<file path="config.mk">
export PLATFORM = ihp-sg13g2
export DESIGN_NAME = alu_issue_ctrl
export DESIGN_NICKNAME = d
export VERILOG_FILES = /design/src/rtl/alu_issue_ctrl.sv
export SDC_FILE = /design/constraint.sdc
export NUM_CORES = 1
export LEC_CHECK = 0
export BUFFER_PORTS_ARGS = -buffer_cell sg13g2_buf_2
export CAP_MARGIN = 15
export CORE_MARGIN = 35
export CORE_UTILIZATION = 50
export CTS_CLUSTER_SIZE = 7
export DETAILED_ROUTE_END_ITERATION = 16
export PLACE_DENSITY = 0.8
export SETUP_SLACK_MARGIN = 0.5
export SLEW_MARGIN = 20
export SYNTH_ARGS = -nofsm -noshare
export SYNTH_HDL_FRONTEND = slang
export SYNTH_SLANG_ARGS = --single-unit
</file>
<file path="constraint.sdc">
create_clock -name clk -period 1.1 [get_ports clk]
set_input_delay 0.165 -clock clk [delete_from_list [all_inputs] [get_ports clk]]
set_output_delay 0.165 -clock clk [all_outputs]
set_load 0.1 [all_outputs]
</file>
<file path="src/rtl/alu_issue_ctrl.sv">
// Command FIFO plus a three-state issue controller that drives an ALU and holds each result until it is consumed.
// Optional build macro ALU_ISSUE_TIMEOUT_EN adds an ISSUE watchdog and the err_to output.
module alu_issue_ctrl #(
   parameter int PA_DATA_WIDTH = 32,
   parameter int PA_FNCT_SEL   = 9,
   parameter int PA_FIFO_DEPTH = 4
) (
   input  logic                              clk,
   input  logic                              rst_b,
   input  logic                              cmd_vld,
   output logic                              cmd_rdy,
   input  logic [PA_DATA_WIDTH-1:0]          cmd_a,
   input  logic [PA_DATA_WIDTH-1:0]          cmd_b,
   input  logic [PA_FNCT_SEL-1:0]            cmd_fnct,
   output logic [PA_DATA_WIDTH-1:0]          inp_a,
   output logic [PA_DATA_WIDTH-1:0]          inp_b,
   output logic [PA_FNCT_SEL-1:0]            fnct_sel,
   output logic                              alu_req,
   input  logic [PA_DATA_WIDTH-1:0]          alu_output,
   input  logic                              cf,
   input  logic                              zf,
   input  logic                              nf,
   input  logic                              vf,
   input  logic                              alu_ack,
   output logic                              res_vld,
   input  logic                              res_rdy,
   output logic [PA_DATA_WIDTH-1:0]          res_data,
   output logic [3:0]                        res_flags,
`ifdef ALU_ISSUE_TIMEOUT_EN
   output logic                              err_to,
`endif
   output logic [$clog2(PA_FIFO_DEPTH):0]    fifo_level
);

   localparam int PW = $clog2(PA_FIFO_DEPTH);
   localparam int LW = PW + 1;
   localparam int EW = 2*PA_DATA_WIDTH + PA_FNCT_SEL;

   typedef enum logic [1:0] {IDLE, ISSUE, HOLD} state_t;

   state_t                   state_reg, state_next;
   logic [EW-1:0]            mem [PA_FIFO_DEPTH];
   logic [PW-1:0]            wr_ptr_reg, rd_ptr_reg;
   logic [LW-1:0]            level_reg;
   logic                     ready_en_reg;
   logic [PA_DATA_WIDTH-1:0] op_a_reg, op_b_reg;
   logic [PA_FNCT_SEL-1:0]   op_f_reg;
   logic [PA_DATA_WIDTH-1:0] res_data_reg;
   logic [3:0]               res_flags_reg;
   logic                     fifo_push, fifo_pop, res_cap, to_fire;

   // ready_en_reg keeps cmd_rdy low until the first edge after reset release
   assign cmd_rdy    = ready_en_reg && (level_reg < LW'(PA_FIFO_DEPTH));
   assign fifo_push  = cmd_vld && cmd_rdy;
   assign fifo_level = level_reg;
   assign inp_a      = op_a_reg;
   assign inp_b      = op_b_reg;
   assign fnct_sel   = op_f_reg;
   assign alu_req    = (state_reg == ISSUE);
   assign res_vld    = (state_reg == HOLD);
   assign res_data   = res_data_reg;
   assign res_flags  = res_flags_reg;

`ifdef ALU_ISSUE_TIMEOUT_EN
   logic [7:0] wd_reg;
   logic       err_reg;
   logic       wd_expired;

   // 255th consecutive ISSUE cycle without an acknowledge
   assign wd_expired = (wd_reg == 8'd254);
   assign err_to     = err_reg;

   always_ff @(posedge clk or negedge rst_b) begin
      if (!rst_b) begin
         wd_reg  <= '0;
         err_reg <= 1'b0;
      end else begin
         wd_reg <= (state_reg == ISSUE && state_next == ISSUE) ? wd_reg + 8'd1 : 8'd0;
         if (to_fire)
            err_reg <= 1'b1;
         else if (state_reg == HOLD && res_rdy)
            err_reg <= 1'b0;
      end
   end
`else
   logic wd_expired;
   assign wd_expired = 1'b0;
`endif

   always_comb begin
      state_next = state_reg;
      fifo_pop   = 1'b0;
      res_cap    = 1'b0;
      to_fire    = 1'b0;
      case (state_reg)
         IDLE: begin
            if (level_reg != '0) begin
               fifo_pop   = 1'b1;
               state_next = ISSUE;
            end
         end
         ISSUE: begin
            if (alu_ack) begin
               res_cap    = 1'b1;
               state_next = HOLD;
            end else if (wd_expired) begin
               to_fire    = 1'b1;
               state_next = HOLD;
            end
         end
         HOLD: begin
            if (res_rdy) begin
               if (level_reg != '0) begin
                  fifo_pop   = 1'b1;
                  state_next = ISSUE;
               end else begin
                  state_next = IDLE;
               end
            end
         end
         default: state_next = IDLE;
      endcase
   end

   // Storage array carries no reset so it can map to RAM
   always_ff @(posedge clk) begin
      if (fifo_push)
         mem[wr_ptr_reg] <= {cmd_a, cmd_b, cmd_fnct};
   end

   always_ff @(posedge clk or negedge rst_b) begin
      if (!rst_b) begin
         state_reg     <= IDLE;
         wr_ptr_reg    <= '0;
         rd_ptr_reg    <= '0;
         level_reg     <= '0;
         ready_en_reg  <= 1'b0;
         op_a_reg      <= '0;
         op_b_reg      <= '0;
         op_f_reg      <= '0;
         res_data_reg  <= '0;
         res_flags_reg <= '0;
      end else begin
         state_reg    <= state_next;
         ready_en_reg <= 1'b1;
         if (fifo_push)
            wr_ptr_reg <= wr_ptr_reg + PW'(1);
         if (fifo_pop) begin
            rd_ptr_reg                     <= rd_ptr_reg + PW'(1);
            {op_a_reg, op_b_reg, op_f_reg} <= mem[rd_ptr_reg];
         end
         case ({fifo_push, fifo_pop})
            2'b10:   level_reg <= level_reg + LW'(1);
            2'b01:   level_reg <= level_reg - LW'(1);
            default: level_reg <= level_reg;
         endcase
         if (res_cap) begin
            res_data_reg  <= alu_output;
            res_flags_reg <= {cf, zf, nf, vf};
         end else if (to_fire) begin
            res_data_reg  <= '0;
            res_flags_reg <= 4'b0000;
         end
      end
   end

endmodule

</file>
* Word-level counts from Yosys, hierarchy flattened *
Memories as Yosys holds them, arrays and structs flattened. A register that Yosys moved wholly into a read port is not among the register bits.
Cells that the tools add are included.

storage, ports and cells
  RAM bits = 292
  bits of input ports = 114
  logic and storage cells = 42
  register bits after elaboration = 46
  memories kept = 1

operators by class
  reductions and logical operators = 7
  magnitude comparators = 1
  $add $sub $neg = 4
  equal/unequal tests = 7
  mux-type cells = 15

memories
  memory  depth  width  rd ports  clocked after Yosys merged registers in  write ports  line  RTL
  mem     4      73     1         1                                        1            42    logic [EW-1:0] mem [PA_FIFO_DEPTH];

operator list
  cell                                                 count
  two-way mux 32 bit                                   1
  two-way mux 1 bit                                    7
  two-way mux 2 bit                                    3
  one-hot mux 2 bit (3 select lines)                   1
  one-hot mux 3 bit (2 select lines)                   1
  adder 2 x 1 -> 2 bit, second input constant          2
  equality test 2 x 1 -> 1 bit, second input constant  2
  equality test 2 bit, second input constant           2
  two-way mux 4 bit                                    1
  != test 2 x 1 -> 1 bit, second input constant        2
  adder 3 x 1 -> 3 bit, second input constant          1
  < comparator 3 bit, second input constant            1
  AND reduction 3 bit                                  1
  nonzero test 3 bit                                   1
  subtractor 3 x 1 -> 3 bit, second input constant     1
  logical AND 1 bit                                    2
  zero test 2 bit                                      1
  != test 2 bit, second input constant                 1
  one-hot mux 1 bit (2 select lines)                   1
  nonzero test 2 bit                                   1
  zero test 1 bit                                      1

* Logic depth before layout (Yosys ltp) *
Gate-level depths: netlist (run 1).

  depth after elaboration = 6
  depth in mapped cells = 7

* Least setup slack after synthesis (run 1) *
Ideal clock, no wire load.

  path type = flip-flop to flip-flop
  start point = reg level_reg[2], in the netlist fifo_level[2]
  end point = reg level_reg[1], in the netlist fifo_level[1]
  setup slack = -0.662 ns
  period minus slack after synthesis = 1.762 ns
  arrival = 1.623 ns
  cell stages (with the launch flop) = 5
  library setup time = 0.139 ns
  cell sequence = dfrbpq_1 nor2b_1 nand3_1 mux2_1 xnor2_1

on the way
  elaborated cells on any way between the ends = 11
  classes of those cells = order compare (1); eq/ne (2); mux (4); reduce/logical (4)

RTL lines
  item                                                                             line  RTL
  start: declaration                                                               44    logic [LW-1:0] level_reg;
  start signal: assignment                                                         153   2'b10: level_reg <= level_reg + LW'(1);
  start signal: assignment                                                         154   2'b01: level_reg <= level_reg - LW'(1);
  start signal: assignment                                                         155   default: level_reg <= level_reg;
  < comparator 3 bit *                                                             53    assign cmd_rdy = ready_en_reg && (level_reg < LW'(PA_FIFO_DEPTH));
  logical AND 1 bit *                                                              53
  via cmd_rdy                                                                      11    output logic cmd_rdy,
  logical AND 1 bit *                                                              54    assign fifo_push = cmd_vld && cmd_rdy;
  equality test 2 x 1 -> 1 bit / equality test 2 bit (equally long branches)       152   case ({fifo_push, fifo_pop})
  one-hot mux 3 bit (2 select lines) / nonzero test 2 bit (equally long branches)  --

The timed path passes the listed nets; every way through them passes the cells marked *.
A chain may end at the register's enable or synchronous reset.

* Final worst setup path (run 1) *
  start point = reg level_reg[2], in the netlist fifo_level[2]
  end point = mem mem[1][53] in the netlist's numbering

on the way
  longest elaborated chain between the ends = 5

RTL lines
  item                                     line  RTL
  < comparator 3 bit                       53
  logical AND 1 bit                        53
  logical AND 1 bit                        54
  two-way mux 1 bit                        127   if (fifo_push)
  two-way mux 1 bit (not written as such)  128   mem[wr_ptr_reg] <= {cmd_a, cmd_b, cmd_fnct};
  end: declaration                         42

Every way passes these cells.

==> results of run 1 <==
kinds of logic after synthesis:
kind of cell / synth area share (%)
simple gates: 0.739
flops: 63.6
mux: 31.8
buf+inv: 3.49
other cells: 0.0229
xor+xnor: 0.275
compound gates: 0.0974
worst max-delay path: stages, from the launching register on:
cell and delay, ns:
dfrbpq_2 0.19, nand3b_1 0.16, buf_4 0.14, nor3_2 0.17
buf_8 0.16, buf_2 0.10, buf_16 0.08, mux2_1 0.15
worst paths after layout:
check                                     startpoint  depth (start not counted)  slack (ns)                  endpoint
setup / recovery           fifo_level[2]$_DFFE_PN0P_                          7       -0.17      mem[1][53]$_DFFE_PP_
min in group clk                             alu_ack                          5        0.17  state_reg[1]$_DFFE_PN0P_
hold / removal                                 rst_b                          2        0.06   res_data[9]$_DFFE_PN0P_
hold reg to reg                 mem[1][36]$_DFFE_PP_                          1        0.31      mem[1][36]$_DFFE_PP_
setup reg to reg           fifo_level[2]$_DFFE_PN0P_                          7       -0.17      mem[1][53]$_DFFE_PP_
max in group asynchronous                      rst_b                          3        0.61      inp_b[2]$_DFFE_PN0P_
what timing repair did:
item                                    CTS  global route
gates resized for setup                 158           308
hold buffers                            110             4
setup buffers                            31            65
endpoints found under the setup margin  525           525
hold endpoints to repair                327             7
pin swaps                                 2             3
metal layers:
layer   vias to the layer above  wire length, um
Metal1                     5587                -
Metal2                     5482            43600
Metal3                      168            28900
Metal4                        4             1500
Metal5                        -               11
metrics by stage:
stage	hold WS (ns)	area (um^2)	utilization [%]	total power (W)	TNS [ns]
final	0.0629	48300	78.2	0.0726	-30.23
after global routing	0.0169	48300	78.2	0.0746	-48.54
after detailed placement	0.300	37300	60.3	0.0508	-24.73
after global placement	0.299	37300	60.3	0.0504	-23.32
after CTS	-0.0391	44900	72.7	0.0682	-12.64
after floorplan	0.262	34800	-	0.0467	-20.93
synth_stat cells:
library cell / n
o21ai_1: 2
nand4_1: 1
nor3_2: 5
dfrbpq_1: 411
nand2b_1: 5
nor2b_1: 4
nand3_1: 1
mux2_1: 402
a21o_1: 1
buf_8: 31
buf_4: 13
xnor2_1: 4
inv_1: 3
xor2_1: 2
nand2_1: 4
nor3_1: 1
nand3b_1: 1
buf_2: 13
mux4_1: 73
buf_1: 7
tiehi: 1
power by group:
part           total (W)  internal [W]  switching, W
Combinational     0.0247        0.0138        0.0109
Clock             0.0156        0.0107       0.00495
Sequential        0.0323        0.0294       0.00292
Total             0.0726        0.0539        0.0188
cell type report:
| cell class | instances | share of cell area [%] |
|---|---|---|
| flip-flops and latches | 411 | 42.0 |
| repair buffers | 588 | 24.3 |
| multi-input cells | 506 | 21.7 |
| clock buffers | 84 | 7.61 |
| tie cells | 293 | 4.40 |
| inverters | 3 | 0.0338 |
| clock inverters | 1 | 0.0150 |
placed cells by master (no fill, tap or decap):
cell           instances
xor2_1                 2
xnor2_1                4
buf_8                 81
mux2_1               402
buf_4                  8
dlygate4sd3_1        114
nand2b_1               5
nand3_1                1
buf_2                172
nor2b_1                1
mux4_1                73
dfrbpq_1             334
tiehi                293
nand2_1                1
dfrbpq_2              77
nand4_1                1
buf_16               205
nand3b_1               1
a21o_1                 1
o21ai_1                2
nand2_2                3
inv_1                  3
nor2b_2                3
buf_1                 92
nor3_2                 6
inv_2                  1
==> qor.yml, run 1 <==
grt_overflow_total: 0
fin_nets: 1993
drc: 0
maxCapViolations: 0
regArea_mm2: 0.0203
crit_required_ns: 1.37
timing.final.crit_share_pct: 115
grtUsagemetal3_pct: 12.2
placedCellCount: 1591
fillers: 1829
pre_cts_ws_ns: -0.154
htreeDepth: 4
avgSynthCellArea_um2: 32.2
antenna_found_initial: 0
worstPathMaxFanout: 8
ir_drop_v: 0.0230
grt_max_degree: 17
multi_input_area_mm2: 0.0105
synth_area_mm2: 0.0317
violations: "max-fanout violations, negative setup slack"
synth_warnings: 1
drive_above_1_share_pct: 29.5
worst-setup-path-type: "flop to flop"
ant_nets: 0
cts_buffers: 76
antenna_cells: 0
insertion_delay_ns: 0.39
grtUsageTotal_pct: 8.00
area.growth.synth_to_final_pct: 52.5
wl_per_cell_um: 39.2
cts_tree: "done"
grt_pass1_vias: 11837
fmax_mhz: 787
synth_cells: 985
first_pass_iters: 7
initialDrtViolationCount: 517
ys_seq_area_share_pct: 63.6
vias: 11241
initial_core_util_pct: 51.3
gr-max-usage-layer: "Metal2"
grt_util_metal4_pct: 0.0204
path_clk_slew_ns: 0.02
die_x_um: 322
vias_per_cell: 5.96
synth.top_cells.by_area: "dfrbpq_1 (64%), mux2_1 (23%), mux4_1 (8.8%), buf_8 (2.3%), buf_4 (0.60%)"
slew_headroom_pct: 90.6
status: "complete, but fails checks"
tap_cells: 0
grt_first_pass_wirelength_um: 95100
leakage_nw: 1490
grtUsagemetal2_pct: 20.6
gp_congestion: 0.539
power_density_mw_per_mm2: 1500
ys_seq_elements: 411
worst_slew_pin_slew_ns: 0.237
rsz0062_at_grt: "true"
fp-row-count: 65
hold_violations: 0
arrival_ns: 1.54
fanout_violations: 1
min_path_type: "input port to async pin"
chipHeight_um: 322
netlist.top_cell.by_area: "dfrbpq_1"
cts_root_buf: "buf_8"
synth_cell_type_count: 21
ios: 229
largest_reg_flops: 292
cts_sinks: 411
regMostFlops: "mem"
worst_slack_ns: -0.170
start_kind: "flop"
end_kind: "flop"
portBuffers: 228
skew_ns: 0.00744
synth_top_area_share_pct: 63.6
drt_wl_total_um: 74000
finalNonFillerCells: 1886
clockBufferDepth: 3
hpwl_um: 45200
finalSetupViolations: 310
core-area_mm2: 0.0618
dieArea_mm2: 0.103
slew_viol_final: 0
period_needed_ns: 1.27
Note: power is estimated with default switching activity, not from simulation.
==> inputs of run 2 (changes only) <==
SETUP_SLACK_MARGIN = 0.02   (was 0.5)
==> qor.yml, run 2 (synthesized netlist as in run 1, its figures left out) <==
status: "complete, but fails checks"
violations: "max-fanout violations, negative setup slack"
htreeDepth: 4  # unchanged
ir_drop_v: 0.0231  # +0.27%
period_needed_ns: 1.17  # -0.101 ns
worst-setup-path-type: "flop to flop"
fin_nets: 1934  # -3.0%
fp-row-count: 65  # unchanged
fmax_mhz: 855  # +8.6%
multi_input_area_mm2: 0.0104  # -0.10%
grt_overflow_total: 0  # unchanged
area.growth.synth_to_final_pct: 41.4
cts_sinks: 411  # unchanged
placedCellCount: 1594  # +0.19%
first_pass_iters: 4  # -3
ios: 229  # unchanged
final_cell_mix: "dfrbpq_1 (406), mux2_1 (402), tiehi (293), buf_2 (247), buf_16 (131)"
fanout_violations: 1  # unchanged
finalPower_w: 0.0674  # -7.2%
r2r_cells: 7  # unchanged
final_common_cell: "dfrbpq_1"
grt_first_pass_wirelength_um: 94400  # -0.68%
min_path_type: "input port to async pin"
rr_startpoint: "fifo_level[2]$_DFFE_PN0P_"
pre_cts_ws_ns: -0.102  # +0.0528 ns
fillers: 2183  # +19%
drive_above_1_share_pct: 25.9  # -3.6 points
hpwl_um: 44800  # -1.0%
largest_reg_flops: 292  # unchanged
antenna_cells: 0  # unchanged
gp_congestion: 0.570  # +5.7%
slew_headroom_pct: 90.4  # -0.12 points
startpoint: "fifo_level[2]$_DFFE_PN0P_"
skew_ns: 0.00889  # +0.00145 ns
worst_slack_ns: -0.0692  # +0.101 ns
crit_required_ns: 1.37  # about the same
rsz0062_at_grt: "true"
worstPathMaxFanout: 7  # -1
dieArea_mm2: 0.103  # unchanged
insertion_delay_ns: 0.40  # about the same
grt_max_degree: 17  # unchanged
path_clk_slew_ns: 0.02  # about the same
grt_pass1_vias: 11667  # -1.4%
finalSetupViolations: 240  # -23%
setup_tns_ns: -4.30  # +25.93 ns
end_kind: "flop"
portBuffers: 228  # unchanged
cts_root_buf: "buf_8"
rrSetupSlack_ns: -0.07  # +0.10 ns
drt_wl_total_um: 65200  # -12%
clockBufferDepth: 3  # unchanged
initialDrtViolationCount: 347  # -33%
chipHeight_um: 322  # unchanged
antenna_found_initial: 0  # unchanged
arrival_ns: 1.44  # -0.10 ns
crit_end: "mem[3][52]$_DFFE_PP_"
core-area_mm2: 0.0618  # unchanged
leakage_nw: 1570  # +5.7%
timing.final.crit_share_pct: 106  # -9.2 points
vias_per_cell: 5.73  # -3.8%
hold_slack_ns: 0.103  # +0.0404 ns
cts_buffers: 76  # unchanged
power_density_mw_per_mm2: 1510  # about the same
wl_per_cell_um: 35.7  # -9.0%
reg2reg_to: "mem[3][52]$_DFFE_PP_"
slew_viol_final: 0  # unchanged
grtUsageTotal_pct: 8.02  # +0.022 points
tap_cells: 0  # unchanged
die_x_um: 322  # unchanged
initial_core_util_pct: 51.3  # unchanged
ant_nets: 0  # unchanged
start_kind: "flop"
regMostFlops: "mem"
hold_violations: 0  # unchanged
regArea_mm2: 0.0201  # -0.64%
vias: 10466  # -6.9%
finalNonFillerCells: 1826  # -3.2%
maxCapViolations: 0  # unchanged
cts_tree: "done"
drc: 0  # unchanged
worst_slew_pin_slew_ns: 0.240  # +0.00296 ns
## run 2: changes by cell type in the layout (fill, tap and decap cells not counted)
cell / previous run / this run
dfrbpq_2: 77 / 5
buf_2: 172 / 247
buf_8: 81 / 64
nand2_2: 3 / 2
nor3_1: 0 / 1
dlygate4sd3_1: 114 / 111
nand2_1: 1 / 2
dfrbpq_1: 334 / 406
nor3_2: 6 / 5
buf_1: 92 / 44
buf_4: 8 / 15
buf_16: 205 / 131
## run 2: worst min path at each step
stage,end,slack (ns),startpoint,cells past startpoint
2_1_floorplan,fnct_sel[0]$_DFFE_PN0P_,0.26,rst_b,0
3_3_place_gp,wr_ptr_reg[0]$_DFFE_PN0P_,0.29,wr_ptr_reg[0]$_DFFE_PN0P_,1
3_5_place_dp,fifo_level[1]$_DFFE_PN0P_,0.29,fifo_level[1]$_DFFE_PN0P_,1
4_1_cts,mem[1][18]$_DFFE_PP_,-0.02,cmd_b[9],2
5_1_grt,fnct_sel[3]$_DFFE_PN0P_,0.05,rst_b,1
6_report,fnct_sel[3]$_DFFE_PN0P_,0.10,rst_b,1
## run 2: area by class of cell
type,instances,area share (%)
sequential,411,45.0
tie,293,4.75
clock buffer,83,8.19
multi-input combinational,506,23.3
inverter,3,0.0365
timing repair buffer,529,18.7
clock inverter,1,0.0162
## run 2: report_power, final
| part | switching, W | internal [W] |
|---|---|---|
| Combinational | 0.0102 | 0.0102 |
| Sequential | 0.00236 | 0.0292 |
| Clock | 0.00477 | 0.0106 |
| Total | 0.0173 | 0.0501 |
## run 2: timing repair
action	in CTS	in global routing
pin swaps	0	0
resized for setup	65	56
hold buffers	110	1
setup buffers	20	20
setup endpoints to repair	311	395
endpoints found under the hold margin	329	4
## run 2: through the flow
| stage | utilization (%) | cell area (um^2) |
|---|---|---|
| floorplan | - | 34800 |
| finish | 72.5 | 44800 |
| CTS | 71.3 | 44100 |
| global placement | 60.8 | 37600 |
| global route | 72.5 | 44800 |
| detailed placement | 60.8 | 37600 |
## run 2: worst max-delay path, stage by stage, from the launching register on
cell and delay [ns]:
dfrbpq_2 0.18, nand3b_1 0.14, buf_8 0.12, nor3_2 0.12, buf_1 0.12, buf_8 0.09, buf_1 0.10, mux2_1 0.18
## run 2: routing by layer
layer	track usage, %	vias to the layer above	wire [um]
Metal1	-	5453	-
Metal2	19.3	4909	35100
Metal3	13.4	101	29700
Metal4	0	3	448
Metal5	0	-	17
==> inputs of run 3 (changes only) <==
CTS_CLUSTER_DIAMETER = 60   (was default)
SETUP_SLACK_MARGIN = 0.05   (was 0.02)
==> qor.yml, run 3 (synthesized netlist as in run 1, its figures left out) <==
clockBufferDepth: 3  # unchanged
slowest_stage: "dfrbpq_2"
p_switching_w: 0.0175  # +1.0%
swShare_pct: 25.6  # -0.13 points
start_kind: "flop"
final_common_cell: "dfrbpq_1"
first_pass_iters: 4  # unchanged
reg2reg_to: "mem[3][27]$_DFFE_PP_"
hold_violations: 0  # unchanged
crit_end: "mem[3][27]$_DFFE_PP_"
drt_wl_total_um: 65300  # +0.13%
worstPathMaxFanout: 8  # +1
hpwl_um: 45200  # +1.0%
crit_buf_inv: 4  # unchanged
slew_headroom_pct: 90.4  # about the same
p_clk_share_pct: 23.3  # +0.4 points
grt_max_degree: 17  # unchanged
status: "complete, but fails checks"
core-area_mm2: 0.0618  # unchanged
htreeDepth: 4  # unchanged
fmax_mhz: 819  # -4.2%
cp_common_cell: "buf_2"
crit_required_ns: 1.36  # about the same
worst_slew_pin_slew_ns: 0.240  # +0.000542 ns
chipHeight_um: 322  # unchanged
drc: 0  # unchanged
drive_above_1_share_pct: 26.2  # +0.26 points
seq_power_share_pct: 46.2  # -0.7 points
ios: 229  # unchanged
initial_core_util_pct: 51.3  # unchanged
path_clk_slew_ns: 0.02  # about the same
fanout_violations: 1  # unchanged
vias_per_cell: 5.76  # +0.46%
timing.final.crit_share_pct: 111  # +4.7 points
end_kind: "flop"
grt_overflow_total: 0  # unchanged
slew_viol_final: 0  # unchanged
gp_congestion: 0.539  # -5.4%
critical-path-top-delay-family: "buffers and inverters"
initialDrtViolationCount: 448  # +29%
cts_tree: "done"
fp-row-count: 65  # unchanged
violations: "max-fanout violations, negative setup slack"
startpoint: "fifo_level[2]$_DFFE_PN0P_"
tap_cells: 0  # unchanged
grt_first_pass_wirelength_um: 94300  # -0.11%
portBuffers: 228  # unchanged
ir_drop_v: 0.0265  # +15%
antenna_found_initial: 0  # unchanged
rsz0062_at_grt: "true"
ant_nets: 0  # unchanged
grtUsageTotal_pct: 7.94  # -0.076 points
worst-setup-path-type: "flop to flop"
max_stage_delay_ns: 0.18  # about the same
cp.depth: 7  # unchanged
grt_pass1_vias: 11699  # +0.27%
regMostFlops: "mem"
cts_root_buf: "buf_8"
insertion_delay_ns: 0.39  # about the same
leakage_nw: 1570  # -0.43%
period_needed_ns: 1.22  # +0.0516 ns
maxCapViolations: 0  # unchanged
fin_nets: 1925  # -0.47%
area.growth.synth_to_final_pct: 42.8
crit_path_cell_trace: "nand3b_1 > buf_4 > nor3_2 > buf_2 > buf_2 > buf_8 > mux2_1"
worst_slack_ns: -0.121  # -0.0516 ns
vias: 10497  # +0.30%
power_density_mw_per_mm2: 1510  # +0.54%
rrSetupSlack_ns: -0.12  # -0.05 ns
r2r_cells: 7  # unchanged
rr_startpoint: "fifo_level[2]$_DFFE_PN0P_"
cts_sinks: 411  # unchanged
min_path_type: "input port to flop"
finalPower_w: 0.0684  # +1.5%
skew_ns: 0.00779  # -0.00110 ns
finalSetupViolations: 286  # +19%
p_int_w: 0.0509  # +1.7%
wl_per_cell_um: 35.8  # +0.29%
largest_reg_flops: 292  # unchanged
setup_tns_ns: -17.62  # -13.32 ns
cts_buffers: 79  # +3.9%
arrival_ns: 1.49  # +0.05 ns
antenna_cells: 0  # unchanged
die_x_um: 322  # unchanged
final_cell_mix: "dfrbpq_1 (404), mux2_1 (402), tiehi (293), buf_2 (203), buf_16 (139)"
dieArea_mm2: 0.103  # unchanged
comb_power_share_pct: 30.5  # +0.2 points
## run 3: cell count changes in the layout (fill, tap and decap cells not counted), sizes merged
cell | before | now
buf | 501 | 494
dlygate4sd3 | 111 | 112
inv | 4 | 7
## run 3: final cells by class
class | count | area (um^2)
Fill cell | 2114 | 16600
Inverter | 3 | 16.3
Clock buffer | 89 | 3800
Clock inverter | 4 | 32.7
Sequential cell | 411 | 20100
Tie cell | 293 | 2130
Multi-Input combinational cell | 506 | 10500
Timing Repair Buffer | 517 | 8640
## run 3: worst register-to-register path: cells and delay by family, from the launching register on
kind	cells	stage delay [ns]
multiplexers	1	0.18
AND/OR/NAND/NOR	2	0.27
flip-flops	1	0.18
buffers and inverters	4	0.45
## run 3: worst min-delay path by stage
stage                               from                   endpoint  slack [ns]  cells past startpoint
6_report                         cmd_vld  fifo_level[2]$_DFFE_PN0P_        0.16                      5
2_1_floorplan                      rst_b    fnct_sel[0]$_DFFE_PN0P_        0.26                      0
3_5_place_dp   fifo_level[1]$_DFFE_PN0P_  fifo_level[1]$_DFFE_PN0P_        0.30                      1
4_1_cts                        cmd_b[31]       mem[3][40]$_DFFE_PP_       -0.04                      2
5_1_grt                          cmd_vld  fifo_level[2]$_DFFE_PN0P_        0.13                      5
3_3_place_gp   fifo_level[1]$_DFFE_PN0P_  fifo_level[1]$_DFFE_PN0P_        0.30                      1
## run 3: metrics by stage
stage / hold WS (ns) / area, um^2 / setup slack, ns / util [%] / cells
after global placement: 0.299 / 37300 / -0.130 / 60.3 / 1591
after global routing: 0.129 / 45200 / -0.163 / 73.2 / 1823
final: 0.156 / 45200 / -0.121 / 73.2 / 1823
after detailed placement: 0.300 / 37300 / -0.154 / 60.3 / 1591
after CTS: -0.0424 / 44300 / -0.0904 / 71.7 / 1811
after floorplan: 0.262 / 34800 / -0.114 / - / 1277
## run 3: what timing repair did
item                       CTS  global route
gates cloned                 0             0
setup buffers               18            10
hold endpoints to repair   330             6
hold buffers               110             2
pin swaps                    2             2
setup endpoints to repair  360           435
resized for setup          103            91
## run 3: metal layers
layer | part of all wire, % | wire (um) | GRT usage (%) | up-vias
Metal1 | - | - | - | 5441
Metal2 | 58 | 37600 | 20.4 | 4995
Metal3 | 42 | 27200 | 12.1 | 61
Metal4 | 0.64 | 417 | 0.0491 | 0
Metal5 | 0 | 0 | 0 | -
## run 3: power groups by stage
stage	Clock (W)	Sequential [W]	Combinational (W)
after floorplan	0	0.0359	0.0108
after global placement	0	0.0314	0.0190
after detailed placement	0	0.0316	0.0192
after CTS	0.0160	0.0315	0.0203
after global routing	0.0166	0.0321	0.0219
final	0.0159	0.0316	0.0209
